==> src/rtl/sonar_ranger.sv <==
// Ultrasonic ranger controller. It sends a trigger pulse, times the echo
// pulse and converts the echo width to millimetres (about 6 us per mm,
// round trip). It can range periodically or on a single-shot request. A
// missing echo or a stuck echo ends the attempt with a timeout pulse.
module sonar_ranger #(
  parameter int INPUT_CLK_FREQ = 12_000_000,
  parameter int MEAS_PERIOD_MS = 100,
  parameter int TRIG_US        = 10,
  parameter int TIMEOUT_US     = 30000,
  parameter int MAX_MM         = 4000
) (
  input  logic        clk,
  input  logic        rst_n,
  input  logic        enable,
  input  logic        start,
  input  logic        sonar_echo,
  output logic        sonar_trig,
  output logic [15:0] dist_mm,
  output logic        dist_valid,
  output logic        timeout_err,
  output logic        busy
);

  localparam int CLKS_PER_US = INPUT_CLK_FREQ / 1_000_000;
  localparam int TRIG_CYC    = TRIG_US * CLKS_PER_US;
  localparam int TIMEOUT_CYC = TIMEOUT_US * CLKS_PER_US;
  localparam int PERIOD_CYC  = MEAS_PERIOD_MS * 1000 * CLKS_PER_US;
  localparam int TMR_MAX     = (TRIG_CYC > TIMEOUT_CYC) ? TRIG_CYC : TIMEOUT_CYC;
  localparam int TMR_W       = $clog2(TMR_MAX + 1);
  localparam int PER_W       = $clog2(PERIOD_CYC + 1);
  localparam int PRE_W       = $clog2(CLKS_PER_US + 1);

  localparam logic [TMR_W-1:0] TRIG_LAST    = TMR_W'(TRIG_CYC);
  localparam logic [TMR_W-1:0] TIMEOUT_LAST = TMR_W'(TIMEOUT_CYC - 1);
  localparam logic [PER_W-1:0] PER_RELOAD   = PER_W'(PERIOD_CYC);
  localparam logic [PRE_W-1:0] PRE_LAST     = PRE_W'(CLKS_PER_US - 1);
  localparam logic [15:0]      MM_MAX       = 16'(MAX_MM);

  typedef enum logic [2:0] {
    S_IDLE,
    S_TRIG,
    S_WAIT_ECHO,
    S_MEASURE,
    S_DONE
  } state_t;

  state_t             state, next_state;
  logic               echo_s1, echo_sync, echo_d;
  logic               echo_rise;
  logic               period_expired;
  logic [TMR_W-1:0]   timer;
  logic [PER_W-1:0]   period_cnt;
  logic [PRE_W-1:0]   us_pre;
  logic [2:0]         sub6;
  logic [15:0]        mm_cnt;

  // Two-flop echo synchronizer, plus one more flop for edge detection
  // and for echo-width counting.
  // NOTE: sequential blocks use non-blocking (<=) assignments so every flop
  // samples the values from before the clock edge; blocking (=) here would
  // collapse the synchronizer chain into a single flop.
  always_ff @(posedge clk or negedge rst_n) begin
    if (!rst_n) begin
      echo_s1   <= 1'b0;
      echo_sync <= 1'b0;
      echo_d    <= 1'b0;
    end else begin
      echo_s1   <= sonar_echo;
      echo_sync <= echo_s1;
      echo_d    <= echo_sync;
    end
  end

  assign echo_rise = echo_sync & ~echo_d;
  assign busy      = (state != S_IDLE);

  // Expiry is flagged one count before zero. The start that follows then
  // lands exactly PERIOD_CYC cycles after the previous one.
  assign period_expired = (period_cnt <= PER_W'(1));

  // Next-state logic for the ranging sequence.
  // NOTE: next_state gets a default before the case. Every path then
  // assigns it, so no latch is inferred.
  always_comb begin
    next_state = state;
    unique case (state)
      S_IDLE:
        if (!echo_sync && (start || (enable && period_expired)))
          next_state = S_TRIG;
      S_TRIG:
        if (timer == TRIG_LAST) next_state = S_WAIT_ECHO;
      S_WAIT_ECHO:
        if (echo_rise)                  next_state = S_MEASURE;
        else if (timer == TIMEOUT_LAST) next_state = S_IDLE;
      S_MEASURE:
        if (!echo_sync)                 next_state = S_DONE;
        else if (timer == TIMEOUT_LAST) next_state = S_IDLE;
      S_DONE:
        next_state = S_IDLE;
      default:
        next_state = S_IDLE;
    endcase
  end

  // State register, and a per-state cycle timer that clears on every state change.
  always_ff @(posedge clk or negedge rst_n) begin
    if (!rst_n) begin
      state <= S_IDLE;
      timer <= '0;
    end else begin
      state <= next_state;
      if (next_state != state || state == S_IDLE) timer <= '0;
      else                                        timer <= timer + 1'b1;
    end
  end

  // Period counter: reloads when a measurement starts, then counts down
  // to zero and holds there.
  always_ff @(posedge clk or negedge rst_n) begin
    if (!rst_n)
      period_cnt <= '0;
    else if (state == S_IDLE && next_state == S_TRIG)
      period_cnt <= PER_RELOAD;
    else if (period_cnt != '0)
      period_cnt <= period_cnt - 1'b1;
  end

  // Echo-width to mm conversion. echo_d is aligned with the MEASURE
  // cycles, so the rising-edge cycle is counted and the falling edge ends
  // the count. The count saturates at MAX_MM.
  always_ff @(posedge clk or negedge rst_n) begin
    if (!rst_n) begin
      us_pre <= '0;
      sub6   <= '0;
      mm_cnt <= '0;
    end else if (state != S_MEASURE && next_state == S_MEASURE) begin
      us_pre <= '0;
      sub6   <= '0;
      mm_cnt <= '0;
    end else if (state == S_MEASURE && echo_d) begin
      if (us_pre == PRE_LAST) begin
        us_pre <= '0;
        if (sub6 == 3'd5) begin
          sub6 <= '0;
          if (mm_cnt < MM_MAX) mm_cnt <= mm_cnt + 16'd1;
        end else begin
          sub6 <= sub6 + 3'd1;
        end
      end else begin
        us_pre <= us_pre + 1'b1;
      end
    end
  end

  // Registered outputs: the trigger pulse, result loading and the status
  // pulses. Results load only from DONE and timeouts only from the wait
  // and measure states, so the two pulses are never high together.
  always_ff @(posedge clk or negedge rst_n) begin
    if (!rst_n) begin
      sonar_trig  <= 1'b0;
      dist_mm     <= '0;
      dist_valid  <= 1'b0;
      timeout_err <= 1'b0;
    end else begin
      sonar_trig  <= (state == S_TRIG) && (next_state == S_TRIG);
      dist_valid  <= (state == S_DONE);
      timeout_err <= (state == S_WAIT_ECHO || state == S_MEASURE) &&
                     (next_state == S_IDLE);
      if (state == S_DONE) dist_mm <= mm_cnt;
    end
  end

endmodule

==> config.mk <==
export PLATFORM = ihp-sg13g2
export DESIGN_NAME = sonar_ranger
export DESIGN_NICKNAME = d
export VERILOG_FILES = /design/src/rtl/sonar_ranger.sv
export SDC_FILE = /design/constraint.sdc
export NUM_CORES = 1
export LEC_CHECK = 0
export BUFFER_PORTS_ARGS = -buffer_cell sg13g2_buf_4
export CAP_MARGIN = 20
export CORE_ASPECT_RATIO = 1.4
export CORE_MARGIN = 17
export CORE_UTILIZATION = 54
export CTS_CLUSTER_SIZE = 4
export DETAILED_ROUTE_END_ITERATION = 10
export PLACE_DENSITY_LB_ADDON = 0.25
export SETUP_SLACK_MARGIN = 0.05
export SLEW_MARGIN = 10
export SYNTH_ARGS = -nofsm -noshare
export SYNTH_HDL_FRONTEND = slang
export SYNTH_SLANG_ARGS = --single-unit
==> constraint.sdc <==
create_clock -name clk -period 1.2 [get_ports clk]
set_input_delay 0.18 -clock clk [delete_from_list [all_inputs] [get_ports clk]]
set_output_delay 0.18 -clock clk [all_outputs]
set_load 0.01 [all_outputs]
==> summary.txt, run 1 <==
Logic synthesis
  – Register bit total from synthesis: 88
  – Share of the synthesized area in the top cell type: a little under three fifths
  – Count leader, synth: dfrbpq_1
  – Compound-Gate Fraction of Synth Area: 4.33%
  – Synth cell count leaders: 88 x dfrbpq_1, 46 x nor2_1, 30 x nand2_1
  – XOR/XNOR Fraction of Synth Area: about 5.3%
  – Cell variety after synth: 31
  – Top cells by area, synth: dfrbpq_1 57%, mux2_1 6.2%, nor2_1 4.4%
  – Synth Area per Inst: between 15 and 20 µm²
  – Mux contribution to synthesized area: roughly 6%
  – Register area share after synthesis: 56.5%
  – Cell taking the most area after synthesis: dfrbpq_1
  – Synth Warn #: 1
  – Post-Syn Nets: between 400 and 500
  – Post-Syn Instances: about 400
  – Area share of and/or/nand/nor cells after synthesis: between 20% and 30%
  – Ys flop type: dfrbpq_1
  – Largest family of logic cells by synthesized area: simple AND/OR/NAND/NOR gates
  – Post-Syn Area: about 7600 µm²

GRT
  – Largest net degree at the start of global routing: 17
  – First-pass GRT wire length: 20800 µm
  – Initial antenna violation count: 0
  – Grt ovf: 0
  – GRT Overall Usage: about 8%
  – Vias in the first global route: 3412

Route
  – Wire per inst: about 23 µm
  – Final wirelength: approximately 13000 µm
  – Starting DRC count in detailed routing: between 200 and 300
  – Via count: between 3000 and 4000
  – Antenna Nets Post-Route: 0
  – Vias/cell: 5.98
  – DRC: 0
  – Router iterations before antenna repair: 4

Critical path
  – Setup crit end kind: flop
  – Crit path DAT: roughly 1.4 ns
  – Critical Path Fanout Max: 7
  – CP max stage cell: dfrbpq_2
  – Max incr delay on CP: 0.21 ns
  – Critical Path RT: roughly 1.4 ns
  – Worst path bufs/invs: 2
  – Worst Setup Start Kind: flop
  – CP delay by family, top: simple AND/OR/NAND/NOR gates
  – Worst-path cell chain: nor2b_2, and3_2, buf_8, or2_2, buf_2, nand3_1, mux2_1
  – Crit path kind: reg2reg

Timing
  – Max Freq: 828 MHz
  – Min Hold Slack: roughly 0.065 ns
  – RSZ-0062 raised after global routing: true
  – PnR worst setup slack: -0.00783 ns
  – Least-Margin Pin Slew: around 0.22 ns
  – Setup violators final: 1
  – Fin crit period: approximately 1.2 ns
  – Clock Skews: between 0.003 and 0.004 ns
  – Final hold vios: 0
  – Max Slew Vio Count: 0
  – Pins over their fanout limit: 1
  – Setup_tns: -0.00783 ns
  – Relative slew slack: 91.2%
  – Final Cycle Share: 101%

Floorplanning
  – Row cnt: 36
  – Initial Utilization: a little under three fifths
  – Tap cells: 0
  – DIE AREA: around 23000 µm²
  – Ports: 25
  – Die height: 175 µm
  – Die width: about 130 µm
  – Core Area: about 14000 µm²

Clock network
  – Clock buffer count from CTS: 17
  – H-tree levels: 4
  – Clock tree root driver cell: buf_4
  – Clk buf depth: 2
  – CTS tree: done
  – CTS clk-pin slew, worst paths: approximately 0.03 ns
  – Skew-Pair Late Insertion Delay: 0.34 ns
  – Sink Count: just under 90

Final layout
  – Post-layout util: around 70%
  – Antenna Cells: 0
  – Area Overhead vs Synth: 28.4%
  – Total Nets Final: roughly 570
  – Final Non-Filler Cells: 581
  – Share of post-route cells with drive strength above 1: roughly a quarter

Placement
  – Setup slack at placement: -0.0430 ns
  – IO Port Bufs: 24
  – Hpwl dp: 9280 µm
  – GP Congestion: about 0.47
  – Placed insts: between 500 and 600

Power and ir drop
  – Share of power burned in registers: around two thirds
  – Sw power: approximately 800 µW
  – Leakage power: 0.309 µW
  – Pwr dens: 591 nW/µm²
  – Clock network fraction of total power: approximately a third
  – Logic pwr share: ~1.2%
  – Int Pwr: roughly 5000 µW
  – VDD IR max: 5.25 mV
  – Switching share of power: 13.8%

Min path
  – Min-Delay Path Class: in2async

Outcome
  – Run status: finished with violations
  – Failing checks: max-fanout violations, negative setup slack

Run
  – Max cap viols: 0
==> power by group through the flow <==
stage               combinational, µW  sequential, µW  clock (µW)
floorplan                        2.30            3930           0
global placement                 65.4            3920           0
detailed placement               67.3            3920           0
CTS                              69.6            3880        1880
global route                     75.9            3880        1990
finish                           68.7            3890        1840
==> worst paths after layout <==
| check | startpoint | to | slack, ns | depth (start not counted) |
|---|---|---|---|---|
| worst max-delay path | state[1] | mm_cnt[4] | -0.008 | 7 |
| worst min-delay path | rst_n | timer[10] | 0.06 | 1 |
| worst max register to register | state[1] | mm_cnt[4] | -0.008 | 7 |
| worst min register to register | echo_s1 | echo_sync | 0.23 | 0 |
| max in group asynchronous | rst_n | period_cnt[2] | 0.75 | 3 |
| min in group clk | start | period_cnt[7] | 0.17 | 4 |
==> what timing repair did <==
| action | 4_1_cts | 5_1_grt |
|---|---|---|
| endpoints found under the hold margin | 1 | 0 |
| setup buffers | 18 | 22 |
| cloned | 0 | 0 |
| setup endpoints to repair | 50 | 58 |
| hold buffers | 1 | 0 |
| gates resized for setup | 16 | 52 |
| pin swaps | 17 | 41 |
==> metrics by stage <==
stage                     cell area [µm²]  power (µW)
final                                9800        5790
after global routing                 9800        5950
after CTS                            9400        5830
after detailed placement             8660        3990
after global placement               8660        3990
after floorplan                      7710        3930
==> layout make-up <==
class	instances	area (µm²)
timing repair buffer	154	1540
sequential	88	4330
clock inverter	8	43.5
multi-input combinational	293	3370
inverter	15	81.6
clock buffer	23	435
fill	584	3790
==> sequential cells by signal, indices dropped and copies added (netlist names), 3 cells and up <==
register    count
dist_mm        16
mm_cnt         16
state           3
period_cnt     21
timer          19
us_pre          4
sub6            3
==> metal layers <==
metal / share of wire, % / global-route usage, % / vias to the layer above / wire (µm)
Metal1: - / - / 1821 / -
Metal2: 59 / 21.6 / 1565 / 7880
Metal3: 37 / 10.6 / 87 / 4890
Metal4: 4.7 / 0.446 / 0 / 636
Metal5: 0 / 0 / - / 0
==> cells by family after synthesis <==
family | after synthesis
multiplexers | 26
AO/OA/AOI/OAI | 34
AND/OR/NAND/NOR | 205
XOR/XNOR | 28
buffers and inverters | 29
flip-flops | 88
==> cell usage in the layout, fill, tap and decap left out, types with 7 or more instances in the layout <==
cell and instances:
a21oi_1 11, and2_1 20, buf_1 95, buf_2 25
buf_4 31, buf_8 25, dfrbpq_1 77, dfrbpq_2 11
inv_1 23, mux2_1 26, nand2_1 25, nand2b_1 11
nand3_1 18, nand4_1 15, nor2_1 31, nor2_2 17
nor3_1 7, nor3_2 10, nor4_2 13, o21ai_1 14
or2_1 8, xnor2_1 13, xor2_1 15
No activity file was read; power rests on OpenSTA's default activity.
==> run 2: changes to the inputs <==
==> constraint.sdc (replaced) <==
create_clock -name clk -period 1.1 [get_ports clk]
set_input_delay 0.165 -clock clk [delete_from_list [all_inputs] [get_ports clk]]
set_output_delay 0.165 -clock clk [all_outputs]
set_load 0.01 [all_outputs]
==> summary.txt, run 2 (same netlist as run 1, synthesis figures left out) <==
Outcome
  – Run status: finished with violations
  – Failing checks: max-fanout violations, negative setup slack

Placement
  – IO Port Bufs: 24 (unchanged)
  – Setup slack at placement: -0.122 ns (-0.0793 ns)
  – Hpwl dp: 9760 µm (+5.1%)
  – GP Congestion: 0.464 (-0.45%)
  – Placed insts: 558 (+9.4%)
  – Post-Place Cell Area: 9130 µm² (+5.4%)

Floorplanning
  – Initial Utilization: 56.2% (unchanged)
  – Die height: 175 µm (unchanged)
  – Die width: 134 µm (unchanged)
  – Row cnt: 36 (unchanged)
  – Ports: 25 (unchanged)
  – Core Area: 13600 µm² (unchanged)
  – DIE AREA: 23500 µm² (unchanged)
  – Tap cells: 0 (unchanged)

Final layout
  – Total Nets Final: 620 (+8.0%)
  – Registers with the most flip-flops: period_cnt: 21 flops, timer: 19 flops
  – Antenna Cells: 0 (unchanged)
  – Most frequent cells in the layout: 128 x buf_1, 75 x dfrbpq_1, 32 x buf_4, 32 x buf_2, 30 x buf_8
  – Share of post-route cells with drive strength above 1: 28.5% (+3.4 points)
  – Design area: 10300 µm² (+5.5%)
  – Max reg flops: 21 (unchanged)
  – Register area: 4330 µm² (about the same)
  – Final Non-Filler Cells: 627 (+7.9%)
  – Most flop-heavy register: period_cnt
  – Commonest non-fill, non-tap cell in the layout: buf_1
  – Filler Cell Count: 531 (-9.1%)
  – Area occupied by multi-input gates: 3470 µm² (+2.9%)
  – Area Overhead vs Synth: 35.5%

Timing
  – RSZ-0062 raised after global routing: true
  – Fin crit period: 1.22 ns (+0.0129 ns)
  – Max Freq: 819 MHz (-1.1%)
  – Least-Margin Pin Slew: 0.239 ns (+0.0189 ns)
  – Final Cycle Share: 111% (+10 points)
  – Final hold vios: 0 (unchanged)
  – Relative slew slack: 90.5% (-0.76 points)
  – Setup violators final: 56 (+55)
  – Pins over their fanout limit: 1 (unchanged)
  – Max Slew Vio Count: 0 (unchanged)
  – PnR worst setup slack: -0.121 ns (-0.113 ns)
  – Clock Skews: 0.00591 ns (+0.00201 ns)

Clock network
  – CTS clk-pin slew, worst paths: 0.04 ns (about the same)
  – Skew-Pair Late Insertion Delay: 0.35 ns (about the same)
  – Clock buffer count from CTS: 17 (unchanged)
  – CTS tree: done
  – H-tree levels: 4 (unchanged)
  – Sink Count: 88 (unchanged)
  – Clk buf depth: 2 (unchanged)
  – Clock tree root driver cell: buf_4

GRT
  – GRT Overall Usage: 8.56% (+0.71 points)
  – First-pass GRT wire length: 23000 µm (+10%)
  – Largest net degree at the start of global routing: 17 (unchanged)
  – Vias in the first global route: 3722 (+9.1%)
  – Initial antenna violation count: 0 (unchanged)
  – Grt ovf: 0 (unchanged)

Min path
  – WHS Endpoint: period_cnt[16]
  – Hold path depth: 3
  – Min-Delay Path Class: in2reg
  – Worst Min Path Start: start

Critical path
  – Critical Path RT: 1.33 ns (-0.09 ns)
  – FF-to-FF Start: state[0]
  – Reg2Reg Depth: 7 (unchanged)
  – Crit path DAT: 1.45 ns (+0.02 ns)
  – Crit path kind: reg2reg
  – Setup crit end kind: flop
  – Critical Path Fanout Max: 4 (-3)
  – RR Endpoint: mm_cnt[8]
  – Flop2flop setup slack: -0.12 ns (-0.11 ns)
  – Worst Setup Start Kind: flop

Power and ir drop
  – Overall Power: 6350 µW (+9.6%)
  – VDD IR max: 5.26 mV (about the same)
  – Leakage power: 0.288 µW (-6.9%)
  – Pwr dens: 614 nW/µm² (+3.9%)

Route
  – Vias/cell: 5.78 (-3.3%)
  – Starting DRC count in detailed routing: 250 (-12%)
  – Final wirelength: 14100 µm (+5.3%)
  – DRC: 0 (unchanged)
  – Via count: 3624 (+4.3%)
  – Router iterations before antenna repair: 4 (unchanged)
  – Antenna Nets Post-Route: 0 (unchanged)
  – Wire per inst: 22.5 µm (-2.4%)

Run
  – Max cap viols: 0 (unchanged)
run 2: changes by cell type in the layout (fill, tap and decap cells not counted), moves of 4 or more:
cell	delta
buf_2	+7
a21oi_2	+7
nor3_2	+4
buf_1	+33
nor2_1	-6
a21oi_1	-7
buf_8	+5
nor3_1	-4
nor2_2	+6
run 2: how the worst max path moves through the flow:
stage               depth (start not counted)              to  slack (ns)           from
floorplan                                   5       timer[16]       -0.11       timer[2]
finish                                      7       mm_cnt[8]       -0.12       state[0]
detailed placement                          7       timer[17]       -0.12       timer[0]
CTS                                         6  period_cnt[19]       -0.08  period_cnt[7]
global route                                8       timer[16]       -0.25      timer[11]
global placement                            7       timer[17]       -0.13       timer[0]
run 2: cell type report:
type | instances | share of cell area [%]
clock inverter | 8 | 0.421
inverter | 15 | 0.790
clock buffer | 23 | 4.21
sequential | 88 | 41.9
timing repair buffer | 200 | 19.1
multi-input combinational | 293 | 33.5
run 2: what timing repair did:
item                                    in CTS  in global routing
cloned                                       0                  0
resized for setup                           41                 33
hold buffers                                 1                  0
setup buffers                               23                 16
pin swaps                                   33                 33
endpoints found under the hold margin        1                  0
endpoints found under the setup margin      77                 80
run 2: worst max-delay path, stage by stage, from the launching register on:
cell and delay, ns:
dfrbpq_2 0.21, nand3b_1 0.14, nor4_2 0.18, o21ai_1 0.11
buf_4 0.10, buf_8 0.07, nor3_2 0.10, mux2_1 0.18
run 2: layer usage:
layer / global-route usage, % / routed length, µm / up-vias
Metal5: 0 / 0 / -
Metal4: 0.310 / 489 / 0
Metal3: 11.3 / 5090 / 102
Metal2: 24.0 / 8530 / 1604
Metal1: - / - / 1918
run 2: per-stage QoR:
stage | hold WS [ns] | util, % | setup TNS [ns]
after global routing | 0.0843 | 76.1 | -9.04
final | 0.109 | 76.1 | -3.18
after global placement | 0.188 | 67.2 | -2.72
after detailed placement | 0.190 | 67.2 | -3.70
after floorplan | 0.184 | - | -0.946
after CTS | 0.118 | 73.9 | -1.78
run 2: where the power goes:
group          switching [µW]  internal (µW)
registers                1.30           4240
logic                    51.4           25.1
clock network             848           1180
total                     901           5440
==> run 3: changes to the inputs <==
==> constraint.sdc (replaced) <==
create_clock -name clk -period 1 [get_ports clk]
set_input_delay 0.05 -clock clk [delete_from_list [all_inputs] [get_ports clk]]
set_output_delay 0.05 -clock clk [all_outputs]
set_load 0.01 [all_outputs]
==> summary.txt, run 3 (same netlist as run 1, synthesis figures left out) <==
Outcome
  – Run status: finished with violations
  – Failing checks: max-fanout violations, negative setup slack

Timing
  – Fin crit period: 1.23 ns (+0.0137 ns)
  – Setup violators final: 58 (+3.6%)
  – RSZ-0062 raised after global routing: true
  – PnR worst setup slack: -0.234 ns (-0.114 ns)
  – Pins over their fanout limit: 1 (unchanged)
  – Min Hold Slack: 0.174 ns (+0.0642 ns)
  – Final hold vios: 0 (unchanged)
  – Relative slew slack: 91.1% (+0.62 points)
  – Least-Margin Pin Slew: 0.223 ns (-0.0154 ns)
  – Max Freq: 810 MHz (-1.1%)
  – Clock Skews: 0.00729 ns (+0.00138 ns)
  – Final Cycle Share: 123% (+12 points)
  – Max Slew Vio Count: 0 (unchanged)

Clock network
  – H-tree levels: 4 (unchanged)
  – Clock tree root driver cell: buf_4
  – Skew-Pair Late Insertion Delay: 0.34 ns (about the same)
  – CTS clk-pin slew, worst paths: 0.04 ns (about the same)
  – Clock buffer count from CTS: 17 (unchanged)
  – Clk buf depth: 2 (unchanged)
  – Sink Count: 88 (unchanged)
  – CTS tree: done

Floorplanning
  – Row cnt: 36 (unchanged)
  – Tap cells: 0 (unchanged)
  – DIE AREA: 23500 µm² (unchanged)
  – Initial Utilization: 56.2% (unchanged)
  – Core Area: 13600 µm² (unchanged)
  – Ports: 25 (unchanged)
  – Die width: 134 µm (unchanged)
  – Die height: 175 µm (unchanged)

Route
  – Metal4 routed WL: 696 µm (+42%)
  – Router iterations before antenna repair: 4 (unchanged)
  – Vias/cell: 5.74 (-0.68%)
  – Final wirelength: 14200 µm (+0.68%)
  – Metal2 WL: 8450 µm (-1.0%)
  – Starting DRC count in detailed routing: 222 (-11%)
  – DRC: 0 (unchanged)
  – WL Metal3: 5030 µm (-1.2%)
  – Via count: 3720 (+2.6%)
  – Antenna Nets Post-Route: 0 (unchanged)
  – Wire per inst: 21.9 µm (-2.6%)

Final layout
  – Most frequent cells in the layout: 155 x buf_1, 73 x dfrbpq_1, 34 x buf_8
  – Filler Cell Count: 544 (+2.4%)
  – Antenna Cells: 0 (unchanged)
  – Design area: 10600 µm² (+2.3%)
  – Total Nets Final: 640 (+3.2%)
  – Most flop-heavy register: period_cnt
  – Max reg flops: 21 (unchanged)
  – Area Overhead vs Synth: 38.6%
  – Share of post-route cells with drive strength above 1: 27.0% (-1.5 points)
  – Registers with the most flip-flops: period_cnt: 21 flops, timer: 19 flops
  – Commonest non-fill, non-tap cell in the layout: buf_1
  – Post-layout util: 77.8% (+1.8 points)

Placement
  – Post-Place Cell Area: 9380 µm² (+2.7%)
  – GP Congestion: 0.456 (-1.7%)
  – IO Port Bufs: 24 (unchanged)
  – Hpwl dp: 9990 µm (+2.4%)

GRT
  – Vias in the first global route: 3746 (+0.64%)
  – First-pass GRT wire length: 22900 µm (-0.22%)
  – Largest net degree at the start of global routing: 17 (unchanged)
  – GRT Overall Usage: 8.57% (about the same)
  – Initial antenna violation count: 0 (unchanged)
  – Grt ovf: 0 (unchanged)

Power and ir drop
  – Int Pwr: 6000 µW (+10%)
  – Sw power: 987 µW (+9.5%)
  – Leakage power: 0.274 µW (-4.9%)
  – Logic pwr share: 1.3% (about the same)
  – Clock network fraction of total power: 32.0% (about the same)
  – Overall Power: 6990 µW (+10%)
  – Share of power burned in registers: 66.7% (about the same)
  – Switching share of power: 14.1% (-0.083 points)
  – VDD IR max: 7.69 mV (+46%)
  – Pwr dens: 661 nW/µm² (+7.7%)

Critical path
  – Worst Setup Start Kind: flop
  – Critical Path Fanout Max: 8 (+4)
  – Crit path kind: reg2reg
  – Crit path DAT: 1.46 ns (about the same)
  – Critical Path RT: 1.22 ns (-0.11 ns)
  – Reg2Reg Depth: 6 (-1)
  – Setup crit end kind: flop

Min path
  – Min-Delay Path Class: in2reg
  – Hold path depth: 2 (-1)

Run
  – Max cap viols: 0 (unchanged)
run 3: cell count changes in the layout (fill, tap and decap cells not counted), sizes merged:
cell | previous run | this run
dlygate4sd3 | 1 | 3
buf | 222 | 241
run 3: per-stage QoR:
step | cells | setup TNS [ns] | setup slack, ns
finish | 648 | -8.40 | -0.234
global route | 648 | -13.17 | -0.271
CTS | 634 | -6.61 | -0.164
detailed placement | 583 | -7.58 | -0.204
global placement | 583 | -6.92 | -0.179
floorplan | 410 | -5.62 | -0.207
run 3: final timing paths:
path	from	to	slack, ns
worst max-delay path	state[1]	mm_cnt[3]	-0.23
worst min-delay path	sonar_echo	echo_s1	0.17
max in group asynchronous	rst_n	timer[0]	0.33
min in group asynchronous	rst_n	echo_sync	0.28
worst min register to register	echo_s1	echo_sync	0.19
worst max register to register	state[1]	mm_cnt[3]	-0.23
run 3: area by class of cell:
cell class,instances,area [µm²],area share (%)
clock inverters,8,43.5,0.412
multi-input cells,293,3470,32.8
repair buffers,220,2200,20.8
clock buffers,24,443,4.19
inverters,15,81.6,0.772
flip-flops and latches,88,4340,41.0
run 3: power groups by stage:
stage	clock, µW	sequential [µW]	combinational (µW)
floorplan	0	4720	2.78
detailed placement	0	4710	81.7
global route	2420	4660	96.6
global placement	0	4710	79.6
CTS	2280	4660	89.6
finish	2240	4660	88.0
run 3: repair_timing:
item | in CTS | in global routing
setup buffers | 16 | 15
resized for setup | 40 | 33
endpoints found under the hold margin | 7 | 0
endpoints found under the setup margin | 79 | 80
hold buffers | 3 | 0
pin swaps | 26 | 41
run 3: metal layers:
layer	track usage [%]	vias up	share of wire, %
Metal3	11.2	125	35
Metal4	0.446	3	4.9
Metal5	0	-	0.27
Metal1	-	1961	-
Metal2	24.0	1631	59
run 3: critical path, stage by stage, from the launching register on:
cell and delay (ns):
dfrbpq_2 0.20, nor2b_2 0.12, and3_2 0.18, buf_8 0.10
or2_2 0.13, nand4_1 0.20, mux2_1 0.19
